**config.mk**
```make
export PLATFORM = asap7
export DESIGN_NAME = ro_counter
export DESIGN_NICKNAME = d
export VERILOG_FILES = /design/src/rtl/ro_counter.sv
export SDC_FILE = /design/constraint.sdc
export NUM_CORES = 1
export LEC_CHECK = 0
export ABC_AREA = 1
export ABC_CLOCK_PERIOD_IN_PS = 400
export BUFFER_PORTS_ARGS = -buffer_cell BUFx3_ASAP7_75t_R
export CORE_ASPECT_RATIO = 1.1
export CORE_MARGIN = 1
export CORE_UTILIZATION = 60
export CORNER = TC
export DETAILED_ROUTE_END_ITERATION = 8
export PLACE_DENSITY = 0.82
export SETUP_SLACK_MARGIN = 40.0
export SKIP_LAST_GASP = 1
export SLEW_MARGIN = 20
export SYNTH_ARGS = -nofsm -noshare
export SYNTH_HDL_FRONTEND = slang
export SYNTH_SLANG_ARGS = --single-unit
```
**constraint.sdc**
```tcl
# times in ps, capacitances in fF
create_clock -name clk -period 400 [get_ports clk]
set_clock_uncertainty 5 [all_clocks]
set_input_delay 40 -clock clk [delete_from_list [all_inputs] [get_ports clk]]
set_output_delay 40 -clock clk [all_outputs]
set_load 10 [all_outputs]
```
**src/rtl/ro_counter.sv**
```systemverilog
// Ring-oscillator measurement front end: enables and keys the RO, lets it settle, then counts
// synchronized RO rising edges over a gate window. Define RO_COUNTER_SWEEP_EN to sweep keys 0..3 per start.
module ro_counter #(
  parameter int unsigned GATE_W     = 16,
  parameter int unsigned CNT_W      = 16,
  parameter int unsigned SETTLE_CYC = 8
) (
  input  logic              clk,
  input  logic              rst,
  input  logic              start,
  input  logic [1:0]        key_in,
  input  logic [GATE_W-1:0] gate_cycles,
  input  logic              ro_out,
  output logic              ro_enable,
  output logic [1:0]        ro_key,
  output logic              busy,
  output logic [CNT_W-1:0]  count,
  output logic [1:0]        count_key,
  output logic              count_valid,
  output logic              sat,
  output logic              done
);

  localparam int unsigned SET_W = (SETTLE_CYC > 1) ? $clog2(SETTLE_CYC) : 1;
  localparam logic [CNT_W-1:0] CNT_MAX = {CNT_W{1'b1}};

  typedef enum logic [1:0] {
    IDLE   = 2'd0,
    SETTLE = 2'd1,
    GATE   = 2'd2,
    DONE   = 2'd3
  } state_e;

  state_e            state_q, state_d;
  logic [2:0]        sync_q;
  logic              edge_q;
  logic [SET_W-1:0]  settle_q, settle_d;
  logic [GATE_W-1:0] gate_len_q, gate_len_d;
  logic [GATE_W-1:0] gate_q, gate_d;
  logic [CNT_W-1:0]  cnt_q, cnt_d;
  logic              ovf_q, ovf_d;
  logic [1:0]        key_q, key_d;
  logic              ro_enable_q, ro_enable_d;
  logic              busy_q, busy_d;
  logic [CNT_W-1:0]  count_q, count_d;
  logic [1:0]        count_key_q, count_key_d;
  logic              count_valid_q, count_valid_d;
  logic              sat_q, sat_d;
  logic              done_q, done_d;
  logic              last_key;
  logic [1:0]        first_key;

`ifdef RO_COUNTER_SWEEP_EN
  logic unused_key_in;
  assign unused_key_in = ^key_in;
  assign first_key     = 2'd0;
  assign last_key      = (key_q == 2'd3);
`else
  assign first_key     = key_in;
  assign last_key      = 1'b1;
`endif

  // 2-FF synchronizer plus rising-edge detect; edge_q is the only consumer of ro_out
  always_ff @(posedge clk or posedge rst) begin
    if (rst) begin
      sync_q <= 3'b000;
      edge_q <= 1'b0;
    end else begin
      sync_q <= {sync_q[1:0], ro_out};
      edge_q <= sync_q[1] & ~sync_q[2];
    end
  end

  always_comb begin
    state_d     = state_q;
    settle_d    = settle_q;
    gate_len_d  = gate_len_q;
    gate_d      = gate_q;
    cnt_d       = cnt_q;
    ovf_d       = ovf_q;
    key_d       = key_q;
    count_d     = count_q;
    count_key_d = count_key_q;
    sat_d       = sat_q;

    case (state_q)
      IDLE: begin
        if (start) begin
          gate_len_d = gate_cycles;
          key_d      = first_key;
          settle_d   = '0;
          state_d    = SETTLE;
        end
      end
      SETTLE: begin
        if (settle_q == SET_W'(SETTLE_CYC - 1)) begin
          cnt_d   = '0;
          ovf_d   = 1'b0;
          gate_d  = gate_len_q;
          state_d = (gate_len_q == '0) ? DONE : GATE;
        end else begin
          settle_d = settle_q + SET_W'(1);
        end
      end
      GATE: begin
        if (edge_q) begin
          if (cnt_q == CNT_MAX) ovf_d = 1'b1;
          else                  cnt_d = cnt_q + CNT_W'(1);
        end
        gate_d = gate_q - GATE_W'(1);
        if (gate_q == GATE_W'(1)) state_d = DONE;
      end
      DONE: begin
        if (last_key) begin
          state_d = IDLE;
        end else begin
          // key changes on the same edge that re-enables the RO, never while it runs
          key_d    = key_q + 2'd1;
          settle_d = '0;
          state_d  = SETTLE;
        end
      end
      default: state_d = IDLE;
    endcase

    if (state_d == DONE) begin
      count_d     = cnt_d;
      sat_d       = ovf_d;
      count_key_d = key_q;
    end

    ro_enable_d   = (state_d == SETTLE) || (state_d == GATE);
    busy_d        = (state_d != IDLE);
    count_valid_d = (state_d == DONE);
    done_d        = (state_d == DONE) && last_key;
  end

  always_ff @(posedge clk or posedge rst) begin
    if (rst) begin
      state_q       <= IDLE;
      settle_q      <= '0;
      gate_len_q    <= '0;
      gate_q        <= '0;
      cnt_q         <= '0;
      ovf_q         <= 1'b0;
      key_q         <= 2'd0;
      ro_enable_q   <= 1'b0;
      busy_q        <= 1'b0;
      count_q       <= '0;
      count_key_q   <= 2'd0;
      count_valid_q <= 1'b0;
      sat_q         <= 1'b0;
      done_q        <= 1'b0;
    end else begin
      state_q       <= state_d;
      settle_q      <= settle_d;
      gate_len_q    <= gate_len_d;
      gate_q        <= gate_d;
      cnt_q         <= cnt_d;
      ovf_q         <= ovf_d;
      key_q         <= key_d;
      ro_enable_q   <= ro_enable_d;
      busy_q        <= busy_d;
      count_q       <= count_d;
      count_key_q   <= count_key_d;
      count_valid_q <= count_valid_d;
      sat_q         <= sat_d;
      done_q        <= done_d;
    end
  end

  assign ro_enable   = ro_enable_q;
  assign ro_key      = key_q;
  assign busy        = busy_q;
  assign count       = count_q;
  assign count_key   = count_key_q;
  assign count_valid = count_valid_q;
  assign sat         = sat_q;
  assign done        = done_q;

endmodule

```
# == Word level (Yosys, flattened, before mapping) ==
# Cells that the tools add are included.
# op_classes
n_bitwise,2
n_eq_ne,12
n_reduce_logical,9
addsub,3
n_mux,18
# op_table
op,n
16-bit 2-to-1 mux,4
16-bit case mux with 2 select lines,2
"16-bit by 1-bit adder with 16-bit output, second input constant",1
"16-bit by 1-bit == test with 1-bit output, second input constant",1
"16-bit == test, second input constant",1
16-bit logical NOT,1
"16-bit by 1-bit subtractor with 16-bit output, second input constant",1
"2-bit == test, second input constant",4
2-bit case mux with 4 select lines,1
2-bit 2-to-1 mux,3
3-bit 2-to-1 mux,2
"2-bit != test, second input constant",3
3-bit case mux with 2 select lines,1
2-bit nonzero test,3
"2-bit by 1-bit == test with 1-bit output, second input constant",2
1-bit 2-to-1 mux,4
2-bit AND reduction,2
"3-bit by 1-bit adder with 3-bit output, second input constant",1
"3-bit == test, second input constant",1
3-bit AND reduction,1
2-bit logical NOT,1
1-bit case mux with 2 select lines,1
1-bit AND,1
1-bit logical OR,1
1-bit inverter,1
# totals
ff_bits,82
input_bits,22
output_inout_bits,25
elab_cells,59

# == Logic depth before layout (Yosys ltp) ==
# Gate-level depths: netlist of run 1.
# logic_depth
ltp_word,6
mapped_depth,11
mapped_depth_nobuf,9

# == Worst setup path before layout of run 1 ==
# No wires, ideal clock.
# synth_path
kind,flip-flop to flip-flop
startpoint,register gate_q[4]
endpoint,"register count_q[1], in the netlist count[1]"
slack_ps,96.1
t_arrival_ps,274.2
required_time_ps,370.3
synth_period_minus_slack_ps,303.9
n_path_buf,1
stages_incl_launch_ff,11
setup_ps,24.7
cell_sequence,DFFASRHQNx1 NAND2x2 NOR2x2 NAND2x1 NOR2x1 NAND2x2 INVx1 OAI21x1 BUFx6f NAND2x2 OAI21x1
# synth_via
elab_chain_cells,4
# synth_rtl
element,line,text
"start, declared",39,"logic [GATE_W-1:0] gate_q, gate_d;"
"start signal, assigned",158,gate_q <= gate_d;
16-bit by 1-bit == test with 1-bit output,111,if (gate_q == GATE_W'(1)) state_d = DONE;
2-bit 2-to-1 mux,111,
2-bit case mux with 4 select lines,86,case (state_q)
2-bit == test,126,if (state_d == DONE) begin
"end signal, assigned",164,count_q <= count_d;
"end, declared",45,"logic [CNT_W-1:0] count_q, count_d;"
# Every way passes these cells.
# A chain may end at the register's enable or synchronous reset.

# == Worst setup path after layout of run 1 ==
# layout_path
startpoint,register state_q[0]
endpoint,"register sat_q, in the netlist sat"
# layout_via
elab_chain_cells,3
elab_cells_between_ends,10
cone_classes,4 x eq/ne; 5 x mux; 1 x reduce/logical
# layout_rtl
element,line,text
"start, declared",34,"state_e state_q, state_d;"
"start signal, assigned",155,state_q <= state_d;
"2-bit == test, or another cell as far along",86,
2-bit case mux with 4 select lines,86,
2-bit == test,126,
"end signal, assigned",167,sat_q <= sat_d;
"end, declared",48,"logic sat_q, sat_d;"
# Parallel ways exist; a longest one is shown, timed or not.

==> results of run 1 <==
## power by group through the flow
stage	Clock [mW]	Combinational, mW	Sequential (mW)
after floorplan	0	0.0585	0.205
after detailed placement	0	0.0697	0.206
after global routing	0.159	0.0814	0.200
final	0.150	0.0772	0.199
after global placement	0	0.0689	0.206
after CTS	0.150	0.0762	0.199
## cell usage in the layout, fill, tap and decap left out, types with 7 or more instances in the layout
master | netlist | final
BUFx3 | 3 | 51
TIEHIx1 | 1 | 82
OR3x1 | 7 | 7
OAI21x1 | 36 | 36
OA21x2 | 10 | 10
AOI21x1 | 21 | 21
NAND2x1 | 52 | 52
AND2x2 | 14 | 14
BUFx2 | 8 | 50
AO21x1 | 41 | 41
NOR2x1 | 52 | 52
NAND2x2 | 7 | 7
INVx1 | 72 | 71
AND3x1 | 12 | 12
DFFASRHQNx1 | 82 | 82
## critical path, cell delays in order (launching register included)
cell and delay (ps):
DFFASRHQNx1 80, INVx2 18, NOR2x2 22, BUFx3 36, AND3x1 36, NAND2x2 15
AOI21x1 36, BUFx6f 40, NAND2x1 17, OAI21x1 10
## sequential cells by signal (all words and copies together), names as in the netlist, 2 cells and up
signal	cells
gate_q	16
gate_len_q	16
count_key	2
count	16
sync_q	3
cnt_q	16
state_q	2
settle_q	3
ro_key	2
## metal layers
| metal | global-route usage [%] | routed length [um] | vias to the layer above |
|---|---|---|---|
| M1 | - | - | 1709 |
| M2 | 20.1 | 388 | 2453 |
| M3 | 21.8 | 635 | 210 |
| M4 | 2.01 | 81 | 41 |
| M5 | 2.84 | 32 | 0 |
| M6 | 0 | 0 | 0 |
| M7 | 0 | 0 | - |
## synthesized netlist by cell type (2+ instances only)
| cell | n | share of area [%] |
|---|---|---|
| DFFASRHQNx1 | 82 | 48 |
| INVx1 | 72 | 4.9 |
| NAND2x1 | 52 | 7.0 |
| NOR2x1 | 52 | 7.0 |
| AO21x1 | 41 | 5.6 |
| OAI21x1 | 36 | 6.5 |
| AOI21x1 | 21 | 3.8 |
| AND2x2 | 14 | 1.9 |
| AND3x1 | 12 | 1.6 |
| OA21x2 | 10 | 1.6 |
| BUFx2 | 8 | 0.90 |
| NAND2x2 | 7 | 1.6 |
| OR3x1 | 7 | 0.95 |
| NAND3x1 | 5 | 1.2 |
| NOR2x2 | 4 | 0.90 |
| OA22x2 | 4 | 0.90 |
| AND4x1 | 3 | 0.47 |
| AOI22x1 | 3 | 0.68 |
| BUFx3 | 3 | 0.41 |
| INVx2 | 3 | 0.27 |
| OAI22x1 | 3 | 0.68 |
| AO221x1 | 2 | 0.45 |
| BUFx6f | 2 | 0.45 |
| OR2x2 | 2 | 0.27 |
| XNOR2x2 | 2 | 0.50 |
| XOR2x2 | 2 | 0.50 |
## logic make-up (layout without fill, tap and decap cells)
logic type / count (synthesis) / count (layout) / share of synthesized area (%)
compound gates: 120 / 120 / 20.1
xor+xnor: 4 / 4 / 0.994
buf+inv: 90 / 185 / 7.23
flops: 82 / 82 / 48.1
other cells: 1 / 82 / 0.0678
simple gates: 160 / 160 / 23.4
## final cells by class
class | instances | area share (%)
well taps | 78 | 2.90
tie cells | 82 | 4.57
repair buffers | 93 | 9.77
inverters | 76 | 4.36
multi-input cells | 284 | 36.6
flip-flops and latches | 82 | 39.6
clock inverters | 2 | 0.223
clock buffers | 14 | 1.93
## how the worst max path moves through the flow
stage                           end       start  cells after the start  slack [ps]
after floorplan            count[1]   gate_q[4]                     10          96
after global routing            sat  state_q[0]                      9          41
final                           sat  state_q[0]                      9          55
after detailed placement  count[14]  state_q[1]                      9          61
after global placement    count[13]  state_q[1]                      9          66
after CTS                  count[8]  state_q[1]                      9          54
## metrics by stage
| step | utilization (%) | hold WS (ps) | area (um2) |
|---|---|---|---|
| 2_1_floorplan | - | 24.6 | 68.1 |
| 3_3_place_gp | 71.3 | 39.1 | 73.8 |
| 3_5_place_dp | 71.3 | 39.1 | 73.8 |
| 4_1_cts | 75.8 | 9.15 | 78.4 |
| 5_1_grt | 75.9 | 6.13 | 78.5 |
| 6_report | 75.9 | 6.83 | 78.5 |
## repair_timing
item	in CTS	in global routing
setup buffers	0	1
hold buffers	40	0
setup endpoints to repair	0	1
hold endpoints to repair	52	0
==> summary.txt, run 1 <==
Vert. Die Dim -> 12.9 um
Non-Filler Instances -> 711
warnings from Yosys -> 1
ys flop type -> DFFASRHQNx1
nets@finish -> 650
area of the multi-input gates -> 28.8 um2
Setup Viol. Count Final -> 0
Tcrit/Tclk final -> 86.2%
Cell Count Post-Placement -> 654
largest net degree at the start of global routing -> 50
Crit. End Element -> flip-flop
Vias -> 4413
Slew Limit Fails -> 0
Storage cell area -> 31.1 um2
setup ws final -> 55.3 ps
Worst EP required -> 441 ps
first-pass GRT wire length -> 1910 um
unrepaired setup endpoints after global routing -> false
worst reg2reg endpoint -> sat
CTS Buffer Depth -> 2
Clock Power Share -> 35.1%
# DRC -> 0
switching share of power -> 32.7%
sequential power share -> 46.8%
maximum vdd drop -> 3.16 mV
DRT iter0 DRCs -> 117
TritonCTS clock tree -> built
die extent in x -> 11.9 um
gpl congestion -> 0.608
Arrival @ worst endpoint -> 386 ps
register-to-register setup slack -> 55 ps
Place WS -> 61.1 ps
status -> finished, final reports clean
post-layout min period -> 345 ps
Design Power -> 0.426 mW
Starting Density -> 62.4%
Synth Cell Area -> 64.6 um2
Core Footprint -> 103 um2
P_sw -> 0.140 mW
Syn Area/Cell -> 0.141 um2
routed length per instance -> 1.60 um
DIE AREA -> 153 um2
layout cell share with drive strength beyond 1 -> 25.3%
first-pass iteration count of the detailed router -> 3
Max Clock Freq -> 2900 MHz
worst r2r src -> state_q[0]
Buffers on Ports -> 46
Synth async-reset ratio -> 100%
Detail Placement HPWL -> 835 um
n_diodes -> 0
Crit Path Max Fanout -> 19
Filler cells -> 525
Post-CTS Resized -> 0
cell count after synthesis -> 457
io pins -> 47
Cell variety after synth -> 31
Num CTS Buffers -> 9
flops & latches, synth -> 82
Worst-Margin Slew -> 159 ps
Worst-Skew Late Latency -> 68 ps
H-tree depth -> 3
Relative slew margins -> 50.3%
gr usage total -> 9.62%
Root Driver -> BUFx2
Area Growth Syn to Fin -> 21.6%
Max-Cap Viols -> 0
static leakage -> 64.5 nW
routed vias/inst -> 6.21
Final Hold Viols -> 0
Pint -> 0.287 mW
element type at the critical path start -> flip-flop
grt total ovfl -> 0
combinational share of power -> 18.1%
Core Rows -> 39
Antenna Nets Post-Route -> 0
vias in the first global route -> 4227
worst min path class -> primary input to asynchronous set/reset pin
Pwr per Cell Area -> 5430 nW/um2
FF-to-FF path depth -> 9
register clock-pin slew on the reported worst setup and hold paths -> 41 ps
register area share after synthesis -> 48.1%
clock sink count -> 82
WS Path Type -> flip-flop to flip-flop
setup TNS -> 0 ps
Routed WL -> 1140 um
Power figures use the tool's default switching activity.
==> run 2: changes to the inputs <==
- PLACE_DENSITY: 0.82 -> 0.92
==> summary.txt, run 2 (same netlist as run 1, synthesis figures left out) <==
status -> finished, final reports clean
Num CTS Buffers -> 9
largest net degree at the start of global routing -> 48
nets@finish -> 654
register clock-pin slew on the reported worst setup and hold paths -> 37 ps
element type at the critical path start -> flip-flop
wire length on M3 -> 648 um
M2 WL -> 363 um
most frequent cells in the layout -> DFFASRHQNx1, TIEHIx1, INVx1, BUFx3
Tcrit/Tclk final -> 82.1%
routed length per instance -> 1.63 um
Final Hold Viols -> 0
Worst EP required -> 442 ps
post-layout min period -> 329 ps
Slew Limit Fails -> 0
worst min path class -> primary input to asynchronous set/reset pin
Core Rows -> 39
routed wl M4 -> 113 um
Vias -> 4396
FF-to-FF path depth -> 10
DIE AREA -> 153 um2
first-pass iteration count of the detailed router -> 4
Clock Power Share -> 35.3%
layout cell share with drive strength beyond 1 -> 25.6%
die extent in x -> 11.9 um
grt total ovfl -> 0
Non-Filler Instances -> 714
switching share of power -> 31.7%
Core Footprint -> 103 um2
Buffers on Ports -> 46
routed vias/inst -> 6.16
Detail Placement HPWL -> 852 um
Max-Cap Viols -> 0
WS Path Type -> flip-flop to flip-flop
Routed WL -> 1160 um
Starting Density -> 62.4%
Pint -> 0.293 mW
Root Driver -> BUFx2
io pins -> 47
H-tree depth -> 3
Max Clock Freq -> 3040 MHz
Worst-Skew Late Latency -> 67 ps
Setup Viol. Count Final -> 0
unrepaired setup endpoints after global routing -> false
Design Power -> 0.429 mW
Area Growth Syn to Fin -> 22.2%
clock sink count -> 82
maximum vdd drop -> 3.76 mV
Crit Path Max Fanout -> 14
Cell Count Post-Placement -> 653
Arrival @ worst endpoint -> 371 ps
combinational share of power -> 18.2%
Final Util -> 76.3%
Vert. Die Dim -> 12.9 um
vias in the first global route -> 4252
worst reg2reg endpoint -> count[14]
CTS Buffer Depth -> 2
gr usage total -> 9.93%
Final Hold Slack -> 10.9 ps
Antenna Nets Post-Route -> 0
Relative slew margins -> 48.6%
P_sw -> 0.136 mW
# DRC -> 0
first-pass GRT wire length -> 1950 um
Crit. End Element -> flip-flop
worst r2r src -> gate_q[4]
Filler cells -> 490
gpl congestion -> 0.636
setup TNS -> 0 ps
Pwr per Cell Area -> 5430 nW/um2
DRT iter0 DRCs -> 117
n_diodes -> 0
Worst-Margin Slew -> 164 ps
TritonCTS clock tree -> built
register-to-register setup slack -> 71 ps
sequential power share -> 46.6%
static leakage -> 65.6 nW
[run 2: changes by cell type in the layout (fill, tap and decap cells not counted)]
cell / change
BUFx3: +2
BUFx4: +1
BUFx6f: +1
BUFx8: +1
INVx4: -2
[run 2: what timing repair did]
item | CTS | global route
endpoints found under the setup margin | 7 | 10
hold endpoints to repair | 31 | 0
hold buffers | 40 | 0
setup buffers | 1 | 5
resized for setup | 0 | 1
[run 2: power by group through the flow]
stage	logic, mW	registers [mW]	clock network, mW
floorplan	0.0585	0.205	0
global placement	0.0689	0.206	0
detailed placement	0.0703	0.206	0
CTS	0.0770	0.200	0.151
global route	0.0823	0.200	0.159
finish	0.0779	0.200	0.151
[run 2: through the flow]
stage	area, um2	worst slack, ps
floorplan	68.1	96.1
global placement	73.7	47.8
detailed placement	73.7	39.1
CTS	78.4	46.0
global route	78.9	57.2
finish	78.9	71.4
[run 2: worst max-delay path by stage]
stage	from	cells past startpoint	endpoint
final	gate_q[4]	10	count[14]
after floorplan	gate_q[4]	10	count[1]
after CTS	state_q[0]	8	sat
after global routing	gate_q[4]	10	count[14]
after detailed placement	state_q[0]	8	count[2]
after global placement	state_q[0]	8	count[2]
[run 2: cell type report]
cell class | count | area, um2 | area share [%]
tie | 82 | 3.59 | 4.54
multi-input combinational | 284 | 28.8 | 36.4
timing repair buffer | 97 | 8.09 | 10.3
clock buffer | 15 | 1.69 | 2.14
inverter | 76 | 3.43 | 4.34
sequential | 82 | 31.1 | 39.4
tap | 78 | 2.27 | 2.88
[run 2: critical path: stages, from the launching register on]
cell	delay, ps
DFFASRHQNx1	87
NAND2x2	29
NOR2x2	18
NAND2x1	22
NOR2x1	23
NAND2x2	20
INVx1	13
OAI21x1	14
BUFx3	42
NAND2x1	20
OAI21x1	11
[run 2: routing by layer]
layer / vias up / part of all wire [%] / global-route usage (%)
M4: 48 / 9.7 / 3.05
M7: - / 0 / 0
M6: 0 / 0 / 0
M3: 264 / 56 / 21.8
M1: 1716 / - / -
M2: 2368 / 31 / 20.3
M5: 0 / 3.1 / 3.33
==> run 3: changes to the inputs <==
- ABC_CLOCK_PERIOD_IN_PS: 400 -> 325
- clock period: 400 -> 325 ps (I/O delays scaled with it)
==> summary.txt, run 3 (same netlist as run 1, synthesis figures left out) <==
Placed Instance Area -> 75.0 um2
status -> finished, final reports clean
gpl congestion -> 0.615
Vias -> 4728
Core Rows -> 39
Buffers on Ports -> 46
uppermost layer routed -> M5
Crit Path Max Fanout -> 11
worst min path class -> primary input to flip-flop
H-tree depth -> 3
TritonCTS clock tree -> built
DIE AREA -> 153 um2
WHS Path Cells -> 4
post-layout min period -> 289 ps
# DRC -> 0
Setup Viol. Count Final -> 0
Pwr per Cell Area -> 6020 nW/um2
most frequent cells in the layout -> BUFx3, DFFASRHQNx1, TIEHIx1, INVx1, BUFx2
layout cell share with drive strength beyond 1 -> 31.6%
n_diodes -> 0
Worst-Margin Slew -> 127 ps
clock sink count -> 82
Slew Limit Fails -> 0
io pins -> 47
Detail Placement HPWL -> 862 um
WS Path Type -> flip-flop to flip-flop
Worst EP required -> 366 ps
Relative slew margins -> 60.2%
static leakage -> 73.8 nW
Filler cells -> 460
Arrival @ worst endpoint -> 329 ps
DRT iter0 DRCs -> 102
routed vias/inst -> 6.28
register clock-pin slew on the reported worst setup and hold paths -> 37 ps
Storage cell area -> 31.1 um2
Area Growth Syn to Fin -> 28.2%
Root Driver -> BUFx2
register-to-register setup slack -> 36 ps
Antenna Nets Post-Route -> 0
Num CTS Buffers -> 9
element type at the critical path start -> flip-flop
grt total ovfl -> 0
commonest non-fill, non-tap cell in the layout -> BUFx3
routed wl M4 -> 146 um
Final Hold Viols -> 0
Worst-Skew Late Latency -> 67 ps
first-pass iteration count of the detailed router -> 4
wire length on M3 -> 714 um
nets@finish -> 695
first-pass GRT wire length -> 2080 um
Vert. Die Dim -> 12.9 um
gr usage total -> 10.6%
vias in the first global route -> 4521
Max-Cap Viols -> 0
Core Footprint -> 103 um2
post-route cell area -> 82.8 um2
Tcrit/Tclk final -> 88.8%
Crit. End Element -> flip-flop
largest net degree at the start of global routing -> 60
Starting Density -> 62.4%
CTS Buffer Depth -> 2
setup TNS -> 0 ps
Max Clock Freq -> 3470 MHz
routed length per instance -> 1.70 um
area of the multi-input gates -> 29.4 um2
Routed WL -> 1280 um
FF-to-FF path depth -> 7
unrepaired setup endpoints after global routing -> true
M2 WL -> 370 um
die extent in x -> 11.9 um
maximum vdd drop -> 4.45 mV
Final Hold Slack -> 6.78 ps
[run 3: changes by cell type in the layout (fill, tap and decap cells not counted), sizes merged]
cell / change
BUF: +38
AOI21: +1
[run 3: stage by stage]
| step | std cells | setup WS, ps | util [%] | power (mW) |
|---|---|---|---|---|
| finish | 753 | 36.4 | 80.0 | 0.499 |
| global placement | 665 | 24.3 | 72.4 | 0.341 |
| global route | 753 | 29.9 | 80.0 | 0.515 |
| CTS | 738 | 39.4 | 78.3 | 0.490 |
| floorplan | 538 | 32.8 | - | 0.325 |
| detailed placement | 665 | 18.7 | 72.4 | 0.342 |
[run 3: timing repair]
action / CTS / global route
setup buffers: 18 / 12
pin swaps: 5 / 12
endpoints found under the hold margin: 42 / 2
endpoints found under the setup margin: 32 / 33
cloned: 1 / 1
hold buffers: 41 / 2
resized for setup: 7 / 11
[run 3: power by group]
group / switching, mW / total (mW) / internal [mW]
Clock: 0.0935 / 0.143 / 0.0497
Combinational: 0.0653 / 0.112 / 0.0468
Sequential: 0.0109 / 0.243 / 0.232
[run 3: routing by layer]
metal | up-vias | GRT usage (%)
M1 | 1798 | -
M2 | 2528 | 21.0
M3 | 340 | 23.8
M4 | 62 | 3.37
M5 | 0 | 3.71
M6 | 0 | 0
M7 | - | 0
[run 3: path summary, 6_finish.rpt]
kind	to	from
max	count[15]	settle_q[0]
min	gate_len_q[9]	gate_cycles[9]
max reg2reg	count[15]	settle_q[0]
min reg2reg	sync_q[1]	sync_q[0]
max in group asynchronous	count[7]	rst
min in group asynchronous	ro_key[0]	rst
[run 3: cell type report]
cell class,instances,share of cell area [%]
Sequential cell,82,37.6
Multi-Input combinational cell,285,35.6
Timing Repair Buffer,137,14.3
Tie cell,82,4.33
Inverter,76,4.17
Tap cell,78,2.75
Clock buffer,13,1.30
[run 3: critical path: stages (launching register included)]
cell and delay [ps]:
DFFASRHQNx1 72, BUFx3 27, OR3x1 38, AO21x1 32, AOI21x1 19, AOI21x1 18, BUFx5 38, OAI21x1 16
